**config.mk**
```make
export PLATFORM = ihp-sg13g2
export DESIGN_NAME = mc_cu_flat
export DESIGN_NICKNAME = d
export VERILOG_FILES = /design/src/rtl/mc_cu_pkg.sv /design/src/rtl/mc_cu_if.sv /design/src/rtl/mc_cu_opdec.sv /design/src/rtl/mc_cu.sv /design/src/flat_wrapper.sv
export SDC_FILE = /design/constraint.sdc
export NUM_CORES = 1
export LEC_CHECK = 0
export BUFFER_PORTS_ARGS = -buffer_cell sg13g2_buf_1
export CORE_AREA = 25 25 88 91
export CTS_BUF_LIST = sg13g2_buf_16
export DETAILED_ROUTE_END_ITERATION = 8
export DIE_AREA = 0 0 113 116
export SYNTH_ARGS = -nofsm -noshare
export SYNTH_HDL_FRONTEND = slang
export SYNTH_HIERARCHICAL = 1
export SYNTH_SLANG_ARGS = --single-unit
```
**constraint.sdc**
```tcl
create_clock -name clk -period 2.6 [get_ports clk]
set_input_delay 0.52 -clock clk [delete_from_list [all_inputs] [get_ports clk]]
set_output_delay 0.52 -clock clk [all_outputs]
set_load 0.03 [all_outputs]
```
**src/rtl/mc_cu_pkg.sv**
```systemverilog
// Shared definitions for the multi-cycle MIPS control unit: opcodes,
// FSM state encoding, ALU operation codes and datapath mux encodings.
package mc_cu_pkg;

  localparam logic [5:0] OP_R     = 6'b000000;
  localparam logic [5:0] OP_LW    = 6'b100011;
  localparam logic [5:0] OP_SW    = 6'b101011;
  localparam logic [5:0] OP_BEQ   = 6'b000100;
  localparam logic [5:0] OP_BNE   = 6'b000101;
  localparam logic [5:0] OP_J     = 6'b000010;
  localparam logic [5:0] OP_JAL   = 6'b000011;
  localparam logic [5:0] OP_ADDIU = 6'b001001;
  localparam logic [5:0] OP_SLTI  = 6'b001010;
  localparam logic [5:0] OP_ANDI  = 6'b001100;
  localparam logic [5:0] OP_ORI   = 6'b001101;
  localparam logic [5:0] OP_LUI   = 6'b001111;

  // Encodings 14 and 15 are unused and recover to S_FETCH.
  typedef enum logic [3:0] {
    S_FETCH   = 4'd0,
    S_DECODE  = 4'd1,
    S_MEM_ADR = 4'd2,
    S_MEM_RD  = 4'd3,
    S_MEM_WB  = 4'd4,
    S_MEM_WR  = 4'd5,
    S_EXEC    = 4'd6,
    S_R_WB    = 4'd7,
    S_BRANCH  = 4'd8,
    S_JUMP    = 4'd9,
    S_I_EXEC  = 4'd10,
    S_I_WB    = 4'd11,
    S_JAL     = 4'd12,
    S_TRAP    = 4'd13
  } state_e;

  typedef enum logic [2:0] {
    CL_MEM, CL_R, CL_BR, CL_J, CL_JAL, CL_I, CL_ILL
  } op_class_e;

  localparam logic [2:0] ALU_ADD   = 3'b000;
  localparam logic [2:0] ALU_SUB   = 3'b001;
  localparam logic [2:0] ALU_FUNCT = 3'b010;
  localparam logic [2:0] ALU_AND   = 3'b011;
  localparam logic [2:0] ALU_OR    = 3'b100;
  localparam logic [2:0] ALU_SLT   = 3'b101;
  localparam logic [2:0] ALU_LUI   = 3'b110;

  localparam logic [1:0] RD_RT = 2'b00;
  localparam logic [1:0] RD_RD = 2'b01;
  localparam logic [1:0] RD_RA = 2'b10;

  localparam logic [1:0] M2R_ALU = 2'b00;
  localparam logic [1:0] M2R_MDR = 2'b01;
  localparam logic [1:0] M2R_PC  = 2'b10;

  localparam logic [1:0] SRCB_B   = 2'b00;
  localparam logic [1:0] SRCB_4   = 2'b01;
  localparam logic [1:0] SRCB_IMM = 2'b10;
  localparam logic [1:0] SRCB_BR  = 2'b11;

  localparam logic [1:0] PCS_ALU    = 2'b00;
  localparam logic [1:0] PCS_ALUOUT = 2'b01;
  localparam logic [1:0] PCS_JUMP   = 2'b10;

endpackage

```
**src/rtl/mc_cu_if.sv**
```systemverilog
// Control unit <-> datapath bundle. The control unit is the master: it
// consumes the IR op field and memory ready, and drives all mux selects
// and write strobes.
interface mc_cu_if;
  logic [5:0] op;
  logic       mem_ready;
  logic       pc_wr;
  logic       pc_wr_cond;
  logic       br_ne;
  logic       iord;
  logic       mem_rd;
  logic       mem_wr;
  logic       ir_wr;
  logic       reg_wr;
  logic [1:0] reg_dst;
  logic [1:0] mem_to_reg;
  logic       alu_src_a;
  logic [1:0] alu_src_b;
  logic       ext_zero;
  logic [2:0] alu_op;
  logic [1:0] pc_src;
  logic       illegal;
  logic [3:0] state;

  modport master (
    input  op, mem_ready,
    output pc_wr, pc_wr_cond, br_ne, iord, mem_rd, mem_wr, ir_wr, reg_wr,
           reg_dst, mem_to_reg, alu_src_a, alu_src_b, ext_zero, alu_op,
           pc_src, illegal, state
  );

  modport slave (
    output op, mem_ready,
    input  pc_wr, pc_wr_cond, br_ne, iord, mem_rd, mem_wr, ir_wr, reg_wr,
           reg_dst, mem_to_reg, alu_src_a, alu_src_b, ext_zero, alu_op,
           pc_src, illegal, state
  );
endinterface

```
**src/rtl/mc_cu_opdec.sv**
```systemverilog
// Opcode classifier: maps the IR op field to an instruction class plus the
// ALU op and immediate extension used by I-type execute. Extended opcodes
// (bne/jal/andi/ori/slti/lui) are only legal when EXT_EN is set.
module mc_cu_opdec
  import mc_cu_pkg::*;
#(
  parameter bit EXT_EN = 1'b1
) (
  input  logic [5:0] i_op,
  output logic       o_legal,
  output op_class_e  o_cls,
  output logic [2:0] o_i_alu_op,
  output logic       o_ext_zero
);

  // Classify the opcode; anything unmatched stays CL_ILL.
  always_comb begin
    o_cls      = CL_ILL;
    o_i_alu_op = ALU_ADD;
    o_ext_zero = 1'b0;
    case (i_op)
      OP_R:         o_cls = CL_R;
      OP_LW, OP_SW: o_cls = CL_MEM;
      OP_BEQ:       o_cls = CL_BR;
      OP_J:         o_cls = CL_J;
      OP_ADDIU:     o_cls = CL_I;
      OP_BNE:       if (EXT_EN) o_cls = CL_BR;
      OP_JAL:       if (EXT_EN) o_cls = CL_JAL;
      OP_SLTI: if (EXT_EN) begin
        o_cls      = CL_I;
        o_i_alu_op = ALU_SLT;
      end
      OP_ANDI: if (EXT_EN) begin
        o_cls      = CL_I;
        o_i_alu_op = ALU_AND;
        o_ext_zero = 1'b1;
      end
      OP_ORI: if (EXT_EN) begin
        o_cls      = CL_I;
        o_i_alu_op = ALU_OR;
        o_ext_zero = 1'b1;
      end
      OP_LUI: if (EXT_EN) begin
        o_cls      = CL_I;
        o_i_alu_op = ALU_LUI;
      end
      default: ;
    endcase
    o_legal = (o_cls != CL_ILL);
  end

endmodule

```
**src/rtl/mc_cu.sv**
```systemverilog
// Multi-cycle MIPS control unit. Moore FSM: every output is decoded from
// the state register, except ir_wr/pc_wr in FETCH which follow mem_ready.
// While rst_n is low the write/memory strobes and illegal are forced off.
module mc_cu
  import mc_cu_pkg::*;
#(
  parameter bit EXT_EN   = 1'b1,
  parameter bit ILL_TRAP = 1'b1
) (
  input  logic   clk,
  input  logic   rst_n,
  mc_cu_if.master bus
);

  state_e     r_state;
  logic       w_legal;
  op_class_e  w_cls;
  logic [2:0] w_i_alu_op;
  logic       w_ext_zero_i;

  logic       w_pc_wr, w_pc_wr_cond, w_br_ne, w_iord;
  logic       w_mem_rd, w_mem_wr, w_ir_wr, w_reg_wr;
  logic [1:0] w_reg_dst, w_mem_to_reg, w_alu_src_b, w_pc_src;
  logic       w_alu_src_a, w_ext_zero, w_illegal;
  logic [2:0] w_alu_op;

  mc_cu_opdec #(.EXT_EN(EXT_EN)) u_opdec (
    .i_op       (bus.op),
    .o_legal    (w_legal),
    .o_cls      (w_cls),
    .o_i_alu_op (w_i_alu_op),
    .o_ext_zero (w_ext_zero_i)
  );

  // State register and next-state selection.
  always_ff @(posedge clk or negedge rst_n) begin
    if (!rst_n) begin
      r_state <= S_FETCH;
    end else begin
      case (r_state)
        S_FETCH:   if (bus.mem_ready) r_state <= S_DECODE;
        S_DECODE: begin
          case (w_cls)
            CL_MEM:  r_state <= S_MEM_ADR;
            CL_R:    r_state <= S_EXEC;
            CL_BR:   r_state <= S_BRANCH;
            CL_J:    r_state <= S_JUMP;
            CL_JAL:  r_state <= S_JAL;
            CL_I:    r_state <= S_I_EXEC;
            default: r_state <= ILL_TRAP ? S_TRAP : S_FETCH;
          endcase
        end
        S_MEM_ADR: r_state <= (bus.op == OP_LW) ? S_MEM_RD : S_MEM_WR;
        S_MEM_RD:  if (bus.mem_ready) r_state <= S_MEM_WB;
        S_MEM_WR:  if (bus.mem_ready) r_state <= S_FETCH;
        S_EXEC:    r_state <= S_R_WB;
        S_I_EXEC:  r_state <= S_I_WB;
        S_TRAP:    r_state <= S_TRAP;
        default:   r_state <= S_FETCH;
      endcase
    end
  end

  // Per-state output decode.
  always_comb begin
    w_pc_wr      = 1'b0;
    w_pc_wr_cond = 1'b0;
    w_br_ne      = 1'b0;
    w_iord       = 1'b0;
    w_mem_rd     = 1'b0;
    w_mem_wr     = 1'b0;
    w_ir_wr      = 1'b0;
    w_reg_wr     = 1'b0;
    w_reg_dst    = RD_RT;
    w_mem_to_reg = M2R_ALU;
    w_alu_src_a  = 1'b0;
    w_alu_src_b  = SRCB_B;
    w_ext_zero   = 1'b0;
    w_alu_op     = ALU_ADD;
    w_pc_src     = PCS_ALU;
    w_illegal    = 1'b0;
    case (r_state)
      S_FETCH: begin
        w_mem_rd    = 1'b1;
        w_alu_src_b = SRCB_4;
        w_ir_wr     = bus.mem_ready;
        w_pc_wr     = bus.mem_ready;
      end
      S_DECODE: begin
        w_alu_src_b = SRCB_BR;
        w_illegal   = ~w_legal;
      end
      S_MEM_ADR: begin
        w_alu_src_a = 1'b1;
        w_alu_src_b = SRCB_IMM;
      end
      S_MEM_RD: begin
        w_mem_rd = 1'b1;
        w_iord   = 1'b1;
      end
      S_MEM_WB: begin
        w_reg_wr     = 1'b1;
        w_mem_to_reg = M2R_MDR;
      end
      S_MEM_WR: begin
        w_mem_wr = 1'b1;
        w_iord   = 1'b1;
      end
      S_EXEC: begin
        w_alu_src_a = 1'b1;
        w_alu_op    = ALU_FUNCT;
      end
      S_R_WB: begin
        w_reg_wr  = 1'b1;
        w_reg_dst = RD_RD;
      end
      S_BRANCH: begin
        w_alu_src_a  = 1'b1;
        w_alu_op     = ALU_SUB;
        w_pc_wr_cond = 1'b1;
        w_pc_src     = PCS_ALUOUT;
        w_br_ne      = (bus.op == OP_BNE);
      end
      S_JUMP: begin
        w_pc_wr  = 1'b1;
        w_pc_src = PCS_JUMP;
      end
      S_JAL: begin
        w_pc_wr      = 1'b1;
        w_pc_src     = PCS_JUMP;
        w_reg_wr     = 1'b1;
        w_reg_dst    = RD_RA;
        w_mem_to_reg = M2R_PC;
      end
      S_I_EXEC: begin
        w_alu_src_a = 1'b1;
        w_alu_src_b = SRCB_IMM;
        w_alu_op    = w_i_alu_op;
        w_ext_zero  = w_ext_zero_i;
      end
      S_I_WB: begin
        w_reg_wr = 1'b1;
      end
      S_TRAP: begin
        w_illegal = 1'b1;
      end
      default: ;
    endcase
  end

  // Strobes are gated by rst_n so a mid-instruction reset stops writes at once.
  assign bus.pc_wr      = w_pc_wr & rst_n;
  assign bus.pc_wr_cond = w_pc_wr_cond & rst_n;
  assign bus.ir_wr      = w_ir_wr & rst_n;
  assign bus.reg_wr     = w_reg_wr & rst_n;
  assign bus.mem_rd     = w_mem_rd & rst_n;
  assign bus.mem_wr     = w_mem_wr & rst_n;
  assign bus.illegal    = w_illegal & rst_n;
  assign bus.br_ne      = w_br_ne;
  assign bus.iord       = w_iord;
  assign bus.reg_dst    = w_reg_dst;
  assign bus.mem_to_reg = w_mem_to_reg;
  assign bus.alu_src_a  = w_alu_src_a;
  assign bus.alu_src_b  = w_alu_src_b;
  assign bus.ext_zero   = w_ext_zero;
  assign bus.alu_op     = w_alu_op;
  assign bus.pc_src     = w_pc_src;
  assign bus.state      = r_state;

endmodule

```
**src/flat_wrapper.sv**
```systemverilog
// flat-port wrapper written by rule: the top's interface ports become plain ports
module mc_cu_flat import mc_cu_pkg::*;
#(
  parameter bit EXT_EN   = 1'b1,
  parameter bit ILL_TRAP = 1'b1
)
  (clk, rst_n, bus_op, bus_mem_ready, bus_pc_wr, bus_pc_wr_cond, bus_br_ne, bus_iord, bus_mem_rd, bus_mem_wr, bus_ir_wr, bus_reg_wr, bus_reg_dst, bus_mem_to_reg, bus_alu_src_a, bus_alu_src_b, bus_ext_zero, bus_alu_op, bus_pc_src, bus_illegal, bus_state);
  mc_cu_if bus_i ();
  input  logic clk;
  input  logic rst_n;
  input wire logic [$bits(bus_i.op)-1:0] bus_op;
  input wire logic [$bits(bus_i.mem_ready)-1:0] bus_mem_ready;
  output wire logic [$bits(bus_i.pc_wr)-1:0] bus_pc_wr;
  output wire logic [$bits(bus_i.pc_wr_cond)-1:0] bus_pc_wr_cond;
  output wire logic [$bits(bus_i.br_ne)-1:0] bus_br_ne;
  output wire logic [$bits(bus_i.iord)-1:0] bus_iord;
  output wire logic [$bits(bus_i.mem_rd)-1:0] bus_mem_rd;
  output wire logic [$bits(bus_i.mem_wr)-1:0] bus_mem_wr;
  output wire logic [$bits(bus_i.ir_wr)-1:0] bus_ir_wr;
  output wire logic [$bits(bus_i.reg_wr)-1:0] bus_reg_wr;
  output wire logic [$bits(bus_i.reg_dst)-1:0] bus_reg_dst;
  output wire logic [$bits(bus_i.mem_to_reg)-1:0] bus_mem_to_reg;
  output wire logic [$bits(bus_i.alu_src_a)-1:0] bus_alu_src_a;
  output wire logic [$bits(bus_i.alu_src_b)-1:0] bus_alu_src_b;
  output wire logic [$bits(bus_i.ext_zero)-1:0] bus_ext_zero;
  output wire logic [$bits(bus_i.alu_op)-1:0] bus_alu_op;
  output wire logic [$bits(bus_i.pc_src)-1:0] bus_pc_src;
  output wire logic [$bits(bus_i.illegal)-1:0] bus_illegal;
  output wire logic [$bits(bus_i.state)-1:0] bus_state;
  assign bus_i.op = bus_op;
  assign bus_i.mem_ready = bus_mem_ready;
  assign bus_pc_wr = bus_i.pc_wr;
  assign bus_pc_wr_cond = bus_i.pc_wr_cond;
  assign bus_br_ne = bus_i.br_ne;
  assign bus_iord = bus_i.iord;
  assign bus_mem_rd = bus_i.mem_rd;
  assign bus_mem_wr = bus_i.mem_wr;
  assign bus_ir_wr = bus_i.ir_wr;
  assign bus_reg_wr = bus_i.reg_wr;
  assign bus_reg_dst = bus_i.reg_dst;
  assign bus_mem_to_reg = bus_i.mem_to_reg;
  assign bus_alu_src_a = bus_i.alu_src_a;
  assign bus_alu_src_b = bus_i.alu_src_b;
  assign bus_ext_zero = bus_i.ext_zero;
  assign bus_alu_op = bus_i.alu_op;
  assign bus_pc_src = bus_i.pc_src;
  assign bus_illegal = bus_i.illegal;
  assign bus_state = bus_i.state;
  mc_cu #(.EXT_EN(EXT_EN), .ILL_TRAP(ILL_TRAP)) u_core (.clk(clk), .rst_n(rst_n), .bus(bus_i));
endmodule
```
**ihp-sg13g2_excerpts/config.mk**
```make
# Excerpt of ihp-sg13g2/config.mk
# A value set with ?= is a default, which the design's own settings replace.
export DONT_USE_CELLS += \
sg13g2_lgcp_1 \
sg13g2_sighold \
sg13g2_slgcp_1 \
sg13g2_dfrbp_2
export IO_PLACER_V ?= Metal2
export IO_PLACER_H ?= Metal3
export CORE_MARGIN ?= 17.5
export PLACE_DENSITY ?= 0.65
export MIN_ROUTING_LAYER    ?= Metal2
export MAX_ROUTING_LAYER    ?= Metal5
```
**ihp-sg13g2_excerpts/tech.lef**
```lef
# Excerpt of ihp-sg13g2/lef/sg13g2_tech.lef
LAYER Metal1
  TYPE ROUTING ;
  DIRECTION HORIZONTAL ;
  PITCH 0.42 ;
  WIDTH 0.16 ;
END Metal1
LAYER Metal2
  TYPE ROUTING ;
  DIRECTION VERTICAL ;
  PITCH 0.48 ;
  WIDTH 0.20 ;
END Metal2
LAYER Metal3
  TYPE ROUTING ;
  DIRECTION HORIZONTAL ;
  PITCH 0.42 ;
  WIDTH 0.20 ;
END Metal3
LAYER Metal4
  TYPE ROUTING ;
  DIRECTION VERTICAL ;
  PITCH 0.48 ;
  WIDTH 0.20 ;
END Metal4
LAYER Metal5
  TYPE ROUTING ;
  DIRECTION HORIZONTAL ;
  PITCH 0.42 ;
  WIDTH 0.20 ;
END Metal5
# Excerpt of ihp-sg13g2/lef/sg13g2_stdcell.lef
SITE CoreSite
  CLASS CORE ;
  SIZE 0.48 BY 3.78 ;
END CoreSite
```
**ihp-sg13g2_excerpts/setRC.tcl**
```tcl
# Excerpt of ihp-sg13g2/setRC.tcl
# Resistance in kohm and capacitance in pF, per um of wire. Final timing uses extracted values instead.
set_layer_rc -layer Metal2 -resistance 2.53519E-03 -capacitance 1.69121E-04
set_layer_rc -layer Metal3 -resistance 1.54329E-03 -capacitance 1.82832E-04
set_layer_rc -layer Metal4 -resistance 6.31424E-04 -capacitance 1.66454E-04
set_layer_rc -layer Metal5 -resistance 6.84051E-04 -capacitance 8.57431E-05
set_wire_rc -signal -resistance 2.07259E-03 -capacitance 1.73072E-04
set_wire_rc -clock -resistance 2.48603E-03 -capacitance 1.44812E-04
```
**ihp-sg13g2_excerpts/cells.lib**
```liberty
/* Parts of the Liberty data used for synthesis and timing (excerpt, values as in the source).
   Cells: for some kinds of gate, the type with the most instances after synthesis of the first run.
   Some cells of the worst setup path after synthesis of the first run are included. Some of that
   path's arcs have their delay table, in full. The other tables are samples, cut to their first
   index points. Other cells, attributes and tables are omitted. */
/* ihp-sg13g2/lib/sg13g2_stdcell_typ_1p20V_25C.lib */
library (sg13g2_stdcell_typ_1p20V_25C) {
  delay_model : table_lookup;
  capacitive_load_unit (1,pf);
  leakage_power_unit : "1pW";
  time_unit : "1ns";
  voltage_unit : "1V";
  input_threshold_pct_fall : 50;
  input_threshold_pct_rise : 50;
  nom_temperature : 25;
  nom_voltage : 1.2;
  output_threshold_pct_fall : 50;
  output_threshold_pct_rise : 50;
  slew_lower_threshold_pct_fall : 20;
  slew_lower_threshold_pct_rise : 20;
  slew_upper_threshold_pct_fall : 80;
  slew_upper_threshold_pct_rise : 80;
  operating_conditions (sg13g2_stdcell_typ_1p20V_25C) {
    process : 1;
    temperature : 25;
    voltage : 1.2;
  }
  power_lut_template (POWER_7x7ds1) {
    variable_1 : input_transition_time;
    variable_2 : total_output_net_capacitance;
  }
  lu_table_template (TIMING_DELAY_7x7ds1) {
    variable_1 : input_net_transition;
    variable_2 : total_output_net_capacitance;
  }
  cell (sg13g2_buf_8) {
    area : 23.5872;
    pin (X) {
      direction : "output";
      function : "A";
      timing () {
        related_pin : "A";
        timing_sense : positive_unate;
        timing_type : combinational;
        cell_fall (TIMING_DELAY_7x7ds1) {
          index_1 ("0.0186, 0.0966, 0.174, 0.3294, 0.6408, 1.263, 2.5074");
          index_2 ("0.001, 0.1872, 0.312, 0.5184, 0.864, 1.44, 2.4");
          values ( \
            "0.0630408, 0.128584, 0.164302, 0.222447, 0.319423, 0.480942, 0.749679", \
            "0.100198, 0.166951, 0.202729, 0.260967, 0.357986, 0.519298, 0.787991", \
            "0.124937, 0.193854, 0.229647, 0.287936, 0.384826, 0.546217, 0.814808", \
            "0.160674, 0.234479, 0.270332, 0.328381, 0.425315, 0.58644, 0.855168", \
            "0.209615, 0.292884, 0.329405, 0.386781, 0.483137, 0.643491, 0.912004", \
            "0.270826, 0.368124, 0.405768, 0.465241, 0.5607, 0.720198, 0.98756", \
            "0.347584, 0.465706, 0.509064, 0.569767, 0.666411, 0.82741, 1.09411" \
          );
        }
      }
    }
    pin (A) {
      direction : "input";
      capacitance : 0.00856578;
    }
  }
  cell (sg13g2_nand2_1) {
    area : 7.2576;
    cell_leakage_power : 81.2456;
    pin (Y) {
      direction : "output";
      function : "!(A*B)";
    }
    pin (A) {
      direction : "input";
      capacitance : 0.00288593;
    }
    pin (B) {
      direction : "input";
      capacitance : 0.00297812;
    }
  }
  cell (sg13g2_nor2_1) {
    area : 7.2576;
    cell_leakage_power : 82.9235;
    pin (Y) {
      direction : "output";
      function : "!(A+B)";
      internal_power () {
        related_pin : "B";
        rise_power (POWER_7x7ds1) {
          index_1 ("0.0186, 0.0966, 0.174");
          index_2 ("0.001, 0.0234");
          values ( \
            "0.00214703, 0.00254861", \
            "0.00206685, 0.00230515", \
            "0.00221496, 0.00228389" \
          );
        }
      }
    }
    pin (A) {
      direction : "input";
      capacitance : 0.00304068;
    }
    pin (B) {
      direction : "input";
      capacitance : 0.00291906;
    }
  }
  cell (sg13g2_o21ai_1) {
    area : 9.072;
    cell_leakage_power : 126.64;
    pin (Y) {
      direction : "output";
      function : "!((A1+A2)*B1)";
      timing () {
        related_pin : "A1";
        timing_sense : negative_unate;
        timing_type : combinational;
        cell_rise (TIMING_DELAY_7x7ds1) {
          index_1 ("0.0186, 0.0966, 0.174, 0.3294, 0.6408, 1.263, 2.5074");
          index_2 ("0.001, 0.0234, 0.039, 0.0648, 0.108, 0.18, 0.3");
          values ( \
            "0.0668415, 0.223627, 0.330984, 0.508018, 0.804765, 1.29807, 2.12143", \
            "0.0953483, 0.256032, 0.363672, 0.540956, 0.837477, 1.33134, 2.15476", \
            "0.113884, 0.283765, 0.391799, 0.569293, 0.86581, 1.36012, 2.18272", \
            "0.14018, 0.334521, 0.447091, 0.626565, 0.923634, 1.41808, 2.24234", \
            "0.177062, 0.419033, 0.545726, 0.737104, 1.04045, 1.5361, 2.35958", \
            "0.230108, 0.545586, 0.69841, 0.92049, 1.25197, 1.76604, 2.59242", \
            "0.311662, 0.729801, 0.929623, 1.20332, 1.59581, 2.17108, 3.04503" \
          );
        }
      }
      internal_power () {
        related_pin : "B1";
        rise_power (POWER_7x7ds1) {
          index_1 ("0.0186, 0.0966, 0.174");
          index_2 ("0.001, 0.0234, 0.039");
          values ( \
            "0.00172614, 0.00224959, 0.00224182", \
            "0.00156982, 0.00200902, 0.00204874", \
            "0.00172095, 0.00186158, 0.00200056" \
          );
        }
      }
    }
    pin (A1) {
      direction : "input";
      capacitance : 0.00337155;
    }
    pin (A2) {
      direction : "input";
      capacitance : 0.0033406;
    }
    pin (B1) {
      direction : "input";
      capacitance : 0.00320963;
    }
  }
}
```
Word-level counts from Yosys, hierarchy flattened. Cells that the tools add are included.

$add $sub $neg: 0. Multipliers: 0. Divide/modulo/power cells: 0. Magnitude comparators: 0. Equality and inequality tests: 33. Shift operators: 0. Muxes and demuxes: 25. Bitwise operators: 8. Reduce and logical (&&, ||, !) cells: 14.

Operator list (count): $pmux W4 S8 (1); $eq A6 B4 Y1 const B (5); $eq A4 B4 Y1 const B (6); $pmux W4 S6 (1); $pmux W3 S6 (1); $eq A4 B3 Y1 const B (4); $reduce_or A2 Y1 (7); $eq A6 B2 Y1 const B (2); $eq A6 B3 Y1 const B (2); $eq A6 B6 Y1 const B (2); $mux W4 (3); $pmux W2 S2 (3); $pmux W3 S4 (1); $mux W1 (10); $pmux W3 S3 (1); $eq A4 B2 Y1 const B (2); $reduce_or A4 Y1 (2); $and A1 B1 Y1 (7); $eq A3 B2 Y1 const B (2); $eq A3 B3 Y1 const B (2); $logic_not A6 Y1 (1); $ne A2 B2 Y1 const B (3); $pmux W2 S3 (1); $reduce_or A5 Y1 (1); other kinds (9) (10).

Flip-flop bits (word level): 4. Bits in latches: 0. Bits in writable memories: 0. Memory bits (read-only): 0. Input bits: 9. Output and inout port bits: 26. Word-level logic and storage cells: 81. Memories kept: 0.

Longest topological paths before layout. Gate-level depths: netlist of the first run.

Depth after elaboration: 7. Depth in mapped cells: 10. Depth with buffers taken out: 9.

Hierarchy. Netlist of the first run, hierarchy kept.

Modules (own cells, without submodules): mc_cu (instances 1, cells each 95, area each 1108.6 um2, sequential area each 196.0 um2); mc_cu_opdec (instances 1, cells each 45, area each 444.5 um2, sequential area each 0.0 um2).

Worst setup path after synthesis of the first run. Ideal clock, no wire load.

Kind: input-to-output. Start: input bus_op[2]. End: output bus_illegal. Data arrival time: 1282 ps. Data required time: 2080 ps. Setup slack: 798 ps. Stages: 7. Buffers on the path: 1. Cell sequence: buf_8 -> nand2b_2 -> nand3_1 -> and3_1 -> a221oi_1 -> o21ai_1 -> nor2b_1.

Cells in the longest elaborated chain, start to end: 7.

Ends and longest elaborated chain: start, declared (RTL line flat_wrapper.sv:11) `input wire logic [$bits(bus_i.op)-1:0] bus_op;`; $eq A6 B4 Y1 (tied with other cells) (RTL line mc_cu_opdec.sv:21) `case (i_op)`; $reduce_or A5 Y1 (no line) (tied with other cells); $pmux W3 S6 * (RTL line mc_cu_opdec.sv:21); $ne A3 B3 Y1 * (RTL line mc_cu_opdec.sv:49) `o_legal = (o_cls != CL_ILL);`; named net u_core.w_legal (RTL line mc_cu.sv:16) `logic w_legal;`; $not A1 Y1 * (RTL line mc_cu.sv:91) `w_illegal = ~w_legal;`; $pmux W1 S2 * (RTL line mc_cu.sv:82) `case (r_state)`; $and A1 B1 Y1 * (RTL line mc_cu.sv:158) `assign bus.illegal = w_illegal & rst_n;`; end, declared (RTL line flat_wrapper.sv:28) `output wire logic [$bits(bus_i.illegal)-1:0] bus_illegal;`.

The timed path passes the listed nets; every way through them passes the cells marked *.

Worst setup path in the final report of the first run.
Start: input bus_op[1]. End: output bus_illegal.

The elaborated chain is that of the path after synthesis.

Use of the excerpt's cells after synthesis of the first run.
Instances and area: o21ai_1 (count 17, area of all instances 154.2 um2); nor2_1 (count 16, area of all instances 116.1 um2); nand2_1 (count 14, area of all instances 101.6 um2); buf_8 (count 4, area of all instances 94.3 um2); other types (25) (count 89, area of all instances 1086.8 um2); total (count 140, area of all instances 1553.1 um2).

Cell delays on the worst setup path before layout of the first run. Ideal clock, no wire load.

Kind: input-to-output. Input arrival: 0.5200 ns.

Arcs: buf_8 (arc A to X, edge in and out fall to fall, input transition 0.0000 ns, fanout 9, load capacitance 0.0262 pF, arc delay 0.0630 ns); nand2b_2 (arc A_N to Y, edge in and out fall to fall, input transition 0.0248 ns, fanout 3, load capacitance 0.0087 pF, arc delay 0.1047 ns); nand3_1 (arc C to Y, edge in and out fall to rise, input transition 0.0435 ns, fanout 2, load capacitance 0.0059 pF, arc delay 0.0560 ns); and3_1 (arc B to X, edge in and out rise to rise, input transition 0.0480 ns, fanout 1, load capacitance 0.0031 pF, arc delay 0.1177 ns); a221oi_1 (arc B2 to Y, edge in and out rise to fall, input transition 0.0333 ns, fanout 1, load capacitance 0.0033 pF, arc delay 0.0654 ns); o21ai_1 (arc A1 to Y, edge in and out fall to rise, input transition 0.0678 ns, fanout 1, load capacitance 0.0023 pF, arc delay 0.0940 ns); nor2b_1 (arc B_N to Y, edge in and out rise to rise, input transition 0.0636 ns, fanout 1, load capacitance 0.0300 pF, arc delay 0.2607 ns).

Data arrival time: 1.2816 ns. Data required time: 2.0800 ns. Setup slack: 0.7984 ns.

==> results.json, run 1 <==
{
  "critical_path_peak_fanout": 8,
  "layout_worst_path_cycle_share": 0.816,
  "cts_sinks": 4,
  "grt_pass1_vias": 1050,
  "maxCapViolCount": 0,
  "arrival_ps": 1600,
  "hold_class": "reg2reg",
  "cts_buffers": 3,
  "critical_path_buf_inv_count": 3,
  "path_clk_slew_ps": 20,
  "crit_required_ps": 2080,
  "die_x_um": 113,
  "drc": 0,
  "synth_cell_types": 29,
  "syn_inst": 140,
  "place_congestion": 0.517,
  "cp_slowest_stage_delay_ps": 170,
  "p_seq_frac": 0.177,
  "grtUsageTotal": 0.0439,
  "relSlewSlack": 0.918,
  "fin_skew_ps": 0.142,
  "largest_reg_flops": 4,
  "power.switching_fraction": 0.424,
  "grt_start_max_net_pins": 9,
  "dr.pass1.iters": 4,
  "cts_buffer_depth": 2,
  "clock_latency_ps": 110,
  "mostFrequentLayoutCells": "buf_1, o21ai_1, nor2_1, nand2_1, a21oi_1",
  "nNetsFinal": 190,
  "mostFrequentLayoutCell": "buf_1",
  "cp_common_cell": "buf_1",
  "synth_area_um2": 1550,
  "drt_iter0_markers": 122,
  "design.portCount": 35,
  "cts_tree": "built",
  "maxSlewViolCount": 0,
  "htree_levels": 1,
  "wl_per_cell_um": 23.4,
  "p_sw_mw": 0.302,
  "drv_fanout": 0,
  "ys_top_cells_by_area": "dfrbpq_1, o21ai_1, nor2_1",
  "path_delay_family": "simple AND/OR/NAND/NOR gates",
  "power_leakage_nw": 139,
  "p_clk_frac": 0.277,
  "portBuffers": 34,
  "path_cells": "buf_1 > buf_1 > nand3_1 > nand2b_2 > and3_1 > a221oi_1 > o21ai_1 > nor2b_1 > buf_1",
  "highest_layer": "Metal4",
  "routed-wl-metal3_um": 1700,
  "core_um2": 4010,
  "synthFlopType": "dfrbpq_1",
  "dpl.hpwl_um": 3540,
  "seq_area_frac_synth": 0.126,
  "drt-metal2-wl_um": 2370,
  "grt_pass1_wl_um": 6600,
  "ant_nets": 0,
  "yosysWarnings": 5,
  "drive_above_1_share": 0.0615,
  "postCtsResizedCells": 0,
  "power.density_nw_per_um2": 388,
  "status": "completed",
  "antenna_found_initial": 0,
  "vias_per_cell": 6.04,
  "ys_seq_elements": 4,
  "final_hold_viol_count": 0,
  "n_antenna_cell": 0,
  "start_util": 0.387,
  "power_mw": 0.711,
  "synth_area_per_cell_um2": 11.1,
  "routed-wl-metal4_um": 111,
  "crit_slowest_cell": "buf_1",
  "placed_area_um2": 1690,
  "ctsHoldBuffers": 0,
  "fmax_mhz": 471,
  "dieArea_um2": 13100,
  "start_kind": "primary input",
  "syn2layout_area_growth_pct": 17.9,
  "dieHeight_um": 116,
  "endpoint_kind": "primary output",
  "combinationalPowerShare": 0.546,
  "fin_area_um2": 1830,
  "synth_fp_nets": 149,
  "post-cts-setup-buffers": 0,
  "period_needed_ps": 2120,
  "overflow": 0,
  "finalSetupTns_ps": 0,
  "rsz0062_at_grt": "no",
  "rows": 17,
  "cts-root-buf": "buf_16",
  "wirelength_um": 4190,
  "nWellTaps": 0,
  "yosys.area.top_type_share": 0.126,
  "worstMarginPinSlew_ps": 205,
  "yosysTopAreaCell": "dfrbpq_1",
  "setup-violations-final": 0,
  "vias": 1081,
  "critPathKind": "in2out",
  "peakVddDrop_v": 0.00220,
  "p_int_mw": 0.409
}
==> worst register-to-register path, stage delays in order (launching register included) <==
cell      delay (ps)
dfrbpq_1         240
buf_1            180
inv_1            170
nor3_1           140
a221oi_1          80
o21ai_1          120
and2_1           100
==> power by group through the flow <==
stage | Clock (mW) | Sequential (mW) | Combinational [mW]
3_3_place_gp | 0 | 0.125 | 0.384
2_1_floorplan | 0 | 0.138 | 0.318
6_report | 0.197 | 0.126 | 0.388
3_5_place_dp | 0 | 0.126 | 0.389
5_1_grt | 0.202 | 0.128 | 0.430
4_1_cts | 0.198 | 0.126 | 0.392
==> cell usage after synthesis, drive strengths merged, types with 2 or more instances <==
cell / count
nor2: 19
o21ai: 17
nand2: 14
a21oi: 12
nand2b: 12
buf: 9
nor2b: 8
and2: 7
inv: 7
nor3: 7
nand3: 6
and4: 4
dfrbpq: 4
xnor2: 3
a221oi: 2
nand3b: 2
nor4: 2
or2: 2
==> kinds of logic (layout without fill, tap and decap cells) <==
group / Yosys count / after routing / synth area share
compound gates: 33 / 33 / 0.203
xor+xnor: 3 / 3 / 0.0280
buf+inv: 16 / 55 / 0.147
simple gates: 84 / 84 / 0.495
flops: 4 / 4 / 0.126
==> cell type report <==
cell class                      count  area (um^2)
Fill cell                         288         2180
Inverter                            7         43.5
Multi-Input combinational cell    120         1130
Timing Repair Buffer               45          327
Clock buffer                        3          136
Sequential cell                     4          196
==> layer usage <==
layer | up-vias | track usage
Metal5 | - | 0
Metal4 | 0 | 0.000352
Metal1 | 558 | -
Metal2 | 491 | 0.123
Metal3 | 32 | 0.0591
==> final timing paths <==
| path | endpoint | cells after the start | from | slack (ps) |
|---|---|---|---|---|
| max | bus_illegal | 9 | bus_op[1] | 480 |
| min | u_core/bus.state[0]$_DFFE_PN0P_ | 2 | u_core/bus.state[1]$_DFFE_PN0P_ | 410 |
| max reg2reg | u_core/bus.state[2]$_DFFE_PN0P_ | 6 | u_core/bus.state[1]$_DFFE_PN0P_ | 1450 |
| min reg2reg | u_core/bus.state[0]$_DFFE_PN0P_ | 2 | u_core/bus.state[1]$_DFFE_PN0P_ | 410 |
| max in group asynchronous | u_core/bus.state[3]$_DFFE_PN0P_ | 2 | rst_n | 1740 |
| min in group asynchronous | u_core/bus.state[1]$_DFFE_PN0P_ | 2 | rst_n | 840 |
==> through the flow <==
stage | util | hold WS, ps | setup WS (ps) | std cells
6_report | 0.457 | 415 | 477 | 179
5_1_grt | 0.457 | 446 | 363 | 179
4_1_cts | 0.457 | 426 | 481 | 179
3_5_place_dp | 0.423 | 408 | 480 | 176
3_3_place_gp | 0.423 | 406 | 514 | 176
2_1_floorplan | - | 507 | 798 | 140
(Power assumes the default switching activity.)
==> inputs of run 2 (changes only) <==
clock period = 2 ns   (was 2.6 ns; I/O delays follow)
==> run 2 against run 1 <==
Register-to-register slack got worse by 600 ps. Die area did not move. Critical path depth did not move. Sequential power rose by 29%. First-iteration DRC count fell by 20%. Clock skew barely moved. Clock power rose by 29%. Cell area rose by 0.40%.
==> results.json, run 2 (same netlist as run 1, synthesis figures left out) <==
{
  "vias_per_cell": 6.21,
  "startpoint": "bus_op[1]",
  "multi_input_area_um2": 1130,
  "maxCapViolCount": 0,
  "power_mw": 0.925,
  "maxSlewViolCount": 0,
  "final_hold_viol_count": 0,
  "drc": 0,
  "cts_sinks": 4,
  "largest_reg_flops": 4,
  "critical_path_peak_fanout": 8,
  "endpoint_kind": "primary output",
  "peakVddDrop_v": 0.00237,
  "layout_worst_path_cycle_share": 0.910,
  "relSlewSlack": 0.919,
  "instances_no_fill": 180,
  "fmax_mhz": 550,
  "grt_pass1_wl_um": 6800,
  "dieArea_um2": 13100,
  "fin_area_um2": 1840,
  "mostFrequentLayoutCell": "buf_1",
  "crit_required_ps": 1600,
  "power_leakage_nw": 140,
  "grt_pass1_vias": 1065,
  "ctsHoldBuffers": 0,
  "reg2regPathDepth": 6,
  "rsz0062_at_grt": "no",
  "htree_levels": 1,
  "rows": 17,
  "cts_tree": "built",
  "final_util": 0.458,
  "n_antenna_cell": 0,
  "reg2reg_to": "u_core/bus.state[2]$_DFFE_PN0P_",
  "mostFrequentLayoutCells": "buf_1, o21ai_1, nor2_1, nand2_1, a21oi_1",
  "wirelength_um": 4190,
  "p_sw_mw": 0.393,
  "crit_slowest_cell": "buf_1",
  "ant_nets": 0,
  "r2r_start": "u_core/bus.state[2]$_DFFE_PN0P_",
  "cp_common_cell": "buf_1",
  "path_delay_family": "buffers and inverters",
  "wl_per_cell_um": 23.3,
  "cp_slowest_stage_delay_ps": 160,
  "nNetsFinal": 191,
  "cp.depth": 9,
  "nWellTaps": 0,
  "path_clk_slew_ps": 20,
  "start_kind": "primary input",
  "overflow": 0,
  "core_um2": 4010,
  "critical_path_buf_inv_count": 3,
  "hold_class": "reg2reg",
  "cts-root-buf": "buf_16",
  "crit_end": "bus_illegal",
  "postCtsResizedCells": 0,
  "worstMarginPinSlew_ps": 204,
  "cts_buffer_depth": 2,
  "clock_latency_ps": 110,
  "drive_above_1_share": 0.0611,
  "setup-violations-final": 0,
  "place_congestion": 0.534,
  "power.density_nw_per_um2": 503,
  "vias": 1117,
  "combinationalPowerShare": 0.549,
  "placed_area_um2": 1700,
  "dr.pass1.iters": 4,
  "arrival_ps": 1420,
  "p_int_mw": 0.532,
  "drv_fanout": 0,
  "register_area_um2": 196,
  "status": "completed",
  "r2r_slack_ps": 850,
  "post-cts-setup-buffers": 0,
  "portBuffers": 34,
  "dp.cells": 177,
  "path_cells": "buf_1 > buf_1 > nand2b_2 > nand3_1 > and3_1 > a221oi_1 > o21ai_1 > nor2b_1 > buf_1",
  "grt_start_max_net_pins": 9,
  "syn2layout_area_growth_pct": 18.3,
  "fin_skew_ps": 0.0817,
  "p_seq_frac": 0.175,
  "finalSetupTns_ps": 0,
  "p_clk_frac": 0.276,
  "grtUsageTotal": 0.0449,
  "power.switching_fraction": 0.425,
  "dpl.hpwl_um": 3530,
  "die_x_um": 113,
  "start_util": 0.387,
  "antenna_found_initial": 0,
  "critPathKind": "in2out",
  "dieHeight_um": 116,
  "period_needed_ps": 1820,
  "drt_iter0_markers": 97,
  "cts_buffers": 3,
  "design.portCount": 35,
  "n_fill_cell": 279
}
-- run 2: cell count changes in the layout (fill, tap and decap cells not counted), sizes merged --
cell and change:
buf +1
-- run 2: worst reg2reg max path: stages (launching register included) --
cell	delay (ps)
dfrbpq_1	230
buf_1	170
or2_1	200
nor2_2	60
a221oi_1	180
o21ai_1	100
and2_1	90
-- run 2: area by class of cell --
class,count,area share
multi-input combinational,120,0.614
inverter,7,0.0237
sequential,4,0.107
timing repair buffer,46,0.182
clock buffer,3,0.0740
-- run 2: worst min-delay path by stage --
stage          cells after the start  slack (ps)                            start                         endpoint
3_5_place_dp                       2         430  u_core/bus.state[2]$_DFFE_PN0P_  u_core/bus.state[0]$_DFFE_PN0P_
4_1_cts                            2         440  u_core/bus.state[2]$_DFFE_PN0P_  u_core/bus.state[0]$_DFFE_PN0P_
5_1_grt                            2         480  u_core/bus.state[2]$_DFFE_PN0P_  u_core/bus.state[0]$_DFFE_PN0P_
2_1_floorplan                      0         500                            rst_n  u_core/bus.state[0]$_DFFE_PN0P_
3_3_place_gp                       2         420  u_core/bus.state[2]$_DFFE_PN0P_  u_core/bus.state[0]$_DFFE_PN0P_
6_report                           2         440  u_core/bus.state[2]$_DFFE_PN0P_  u_core/bus.state[0]$_DFFE_PN0P_
-- run 2: metrics by stage --
step	hold WS (ps)	setup WS (ps)
2_1_floorplan	497	378
4_1_cts	438	164
3_3_place_gp	420	219
5_1_grt	476	43.8
3_5_place_dp	433	164
6_report	439	180
-- run 2: power groups by stage --
stage | clock, mW | combinational (mW) | sequential, mW
after global routing | 0.262 | 0.562 | 0.165
after detailed placement | 0 | 0.508 | 0.163
after CTS | 0.257 | 0.509 | 0.162
final | 0.255 | 0.508 | 0.162
after floorplan | 0 | 0.414 | 0.179
after global placement | 0 | 0.500 | 0.162
-- run 2: metal layers --
metal / track usage / routed length [um] / vias up
Metal5: 0 / 0 / -
Metal4: 0.00176 / 206 / 0
Metal3: 0.0605 / 1720 / 45
Metal2: 0.124 / 2270 / 514
Metal1: - / - / 558
==> inputs of run 3 (changes only) <==
clock period = 1.7 ns   (was 2 ns; I/O delays follow)
==> run 3 against run 2 <==
Via count fell by 1.8%. Final cell count is 2.8% higher. First-iteration DRC count grew 8.2%. Clock power increased by 18%. Critical endpoint unchanged. Largest cell class unchanged.
==> results.json, run 3 (same netlist as run 1, synthesis figures left out) <==
{
  "status": "completed",
  "drt-metal2-wl_um": 2280,
  "cts_tree": "built",
  "dieArea_um2": 13100,
  "critPathKind": "in2out",
  "portBuffers": 34,
  "core_um2": 4010,
  "power_leakage_nw": 139,
  "critical_path_peak_fanout": 8,
  "grt_pass1_wl_um": 6980,
  "overflow": 0,
  "peakVddDrop_v": 0.00189,
  "n_antenna_cell": 0,
  "worstMarginPinSlew_ps": 186,
  "mostFrequentLayoutCell": "buf_1",
  "hold_class": "reg2reg",
  "period_needed_ps": 1610,
  "clock_latency_ps": 110,
  "reg2regPathDepth": 6,
  "fin_skew_ps": 0.311,
  "largest_reg_flops": 4,
  "rows": 17,
  "dr.pass1.iters": 4,
  "cts-root-buf": "buf_16",
  "drt_iter0_markers": 105,
  "final_hold_viol_count": 0,
  "cts_buffer_depth": 2,
  "drive_above_1_share": 0.0703,
  "relSlewSlack": 0.926,
  "postCtsResizedCells": 0,
  "dieHeight_um": 116,
  "rsz0062_at_grt": "no",
  "r2r_slack_ps": 550,
  "htree_levels": 1,
  "finalSetupTns_ps": 0,
  "design.portCount": 35,
  "min_from": "u_core/bus.state[1]$_DFFE_PN0P_",
  "grt_start_max_net_pins": 9,
  "routed-wl-metal3_um": 1670,
  "place_congestion": 0.512,
  "reg2reg_to": "u_core/bus.state[2]$_DFFE_PN0P_",
  "power.density_nw_per_um2": 582,
  "vias": 1097,
  "n_fill_cell": 276,
  "setup-violations-final": 0,
  "crit_required_ps": 1360,
  "fmax_mhz": 621,
  "nWellTaps": 0,
  "antenna_found_initial": 0,
  "cts_buffers": 3,
  "start_util": 0.387,
  "dpl.hpwl_um": 3580,
  "path_clk_slew_ps": 20,
  "drv_fanout": 0,
  "layout_worst_path_cycle_share": 0.947,
  "mostFrequentLayoutCells": "buf_1, o21ai_1, nor2_1, nand2_1, a21oi_1",
  "whs_path_depth": 2,
  "post-cts-setup-buffers": 0,
  "cts_sinks": 4,
  "nNetsFinal": 196,
  "maxCapViolCount": 0,
  "wirelength_um": 4170,
  "arrival_ps": 1270,
  "instances_no_fill": 185,
  "endpoint_kind": "primary output",
  "ant_nets": 0,
  "hold_end": "u_core/bus.state[0]$_DFFE_PN0P_",
  "drc": 0,
  "r2r_start": "u_core/bus.state[3]$_DFFE_PN0P_",
  "grt_pass1_vias": 1063,
  "wl_per_cell_um": 22.5,
  "final_util": 0.468,
  "dp.cells": 182,
  "grtUsageTotal": 0.0457,
  "vias_per_cell": 5.93,
  "die_x_um": 113,
  "start_kind": "primary input",
  "syn2layout_area_growth_pct": 20.9,
  "maxSlewViolCount": 0,
  "routed-wl-metal4_um": 219,
  "ctsHoldBuffers": 0
}
## run 3: cell type report
class	instances	area, um^2	area share
inverter	7	43.5	0.0232
timing repair buffer	51	374	0.199
clock buffer	3	136	0.0725
multi-input combinational	120	1130	0.601
sequential	4	196	0.104
## run 3: critical path, stage by stage
cell	delay, ps
buf_1	130
nand3_1	120
nand2b_2	140
and3_1	100
a221oi_1	140
o21ai_1	90
nor2b_1	80
buf_1	140
## run 3: power breakdown
group          internal [mW]  total, mW  switching (mW)
sequential             0.168      0.202          0.0343
combinational          0.208      0.590           0.382
clock                  0.256      0.301          0.0456
total                  0.631       1.09           0.462
## run 3: through the flow
step           area, um^2  setup WS, ps  power [mW]  hold slack, ps
5_1_grt              1880         0.947        1.17             460
3_3_place_gp         1740           105       0.787             433
2_1_floorplan        1550           138       0.698             437
4_1_cts              1880          96.5        1.10             426
6_report             1880          89.7        1.09             428
3_5_place_dp         1740          81.4       0.794             415
## run 3: how the worst max path moves through the flow
stage,from,end,cells after the start,slack [ps]
finish,bus_op[0],bus_illegal,8,90
global route,bus_op[1],bus_illegal,9,0.9
CTS,bus_op[0],bus_illegal,8,100
detailed placement,bus_op[0],u_core/bus.state[2]$_DFFE_PN0P_,11,80
global placement,bus_op[2],bus_illegal,8,100
floorplan,u_core/bus.state[3]$_DFFE_PN0P_,bus_br_ne,5,140
## run 3: per-layer routing
| metal | share of wire | vias to the layer above | GRT usage |
|---|---|---|---|
| Metal1 | - | 568 | - |
| Metal2 | 0.55 | 486 | 0.129 |
| Metal3 | 0.40 | 43 | 0.0602 |
| Metal4 | 0.053 | 0 | 0.00105 |
| Metal5 | 0 | - | 0 |
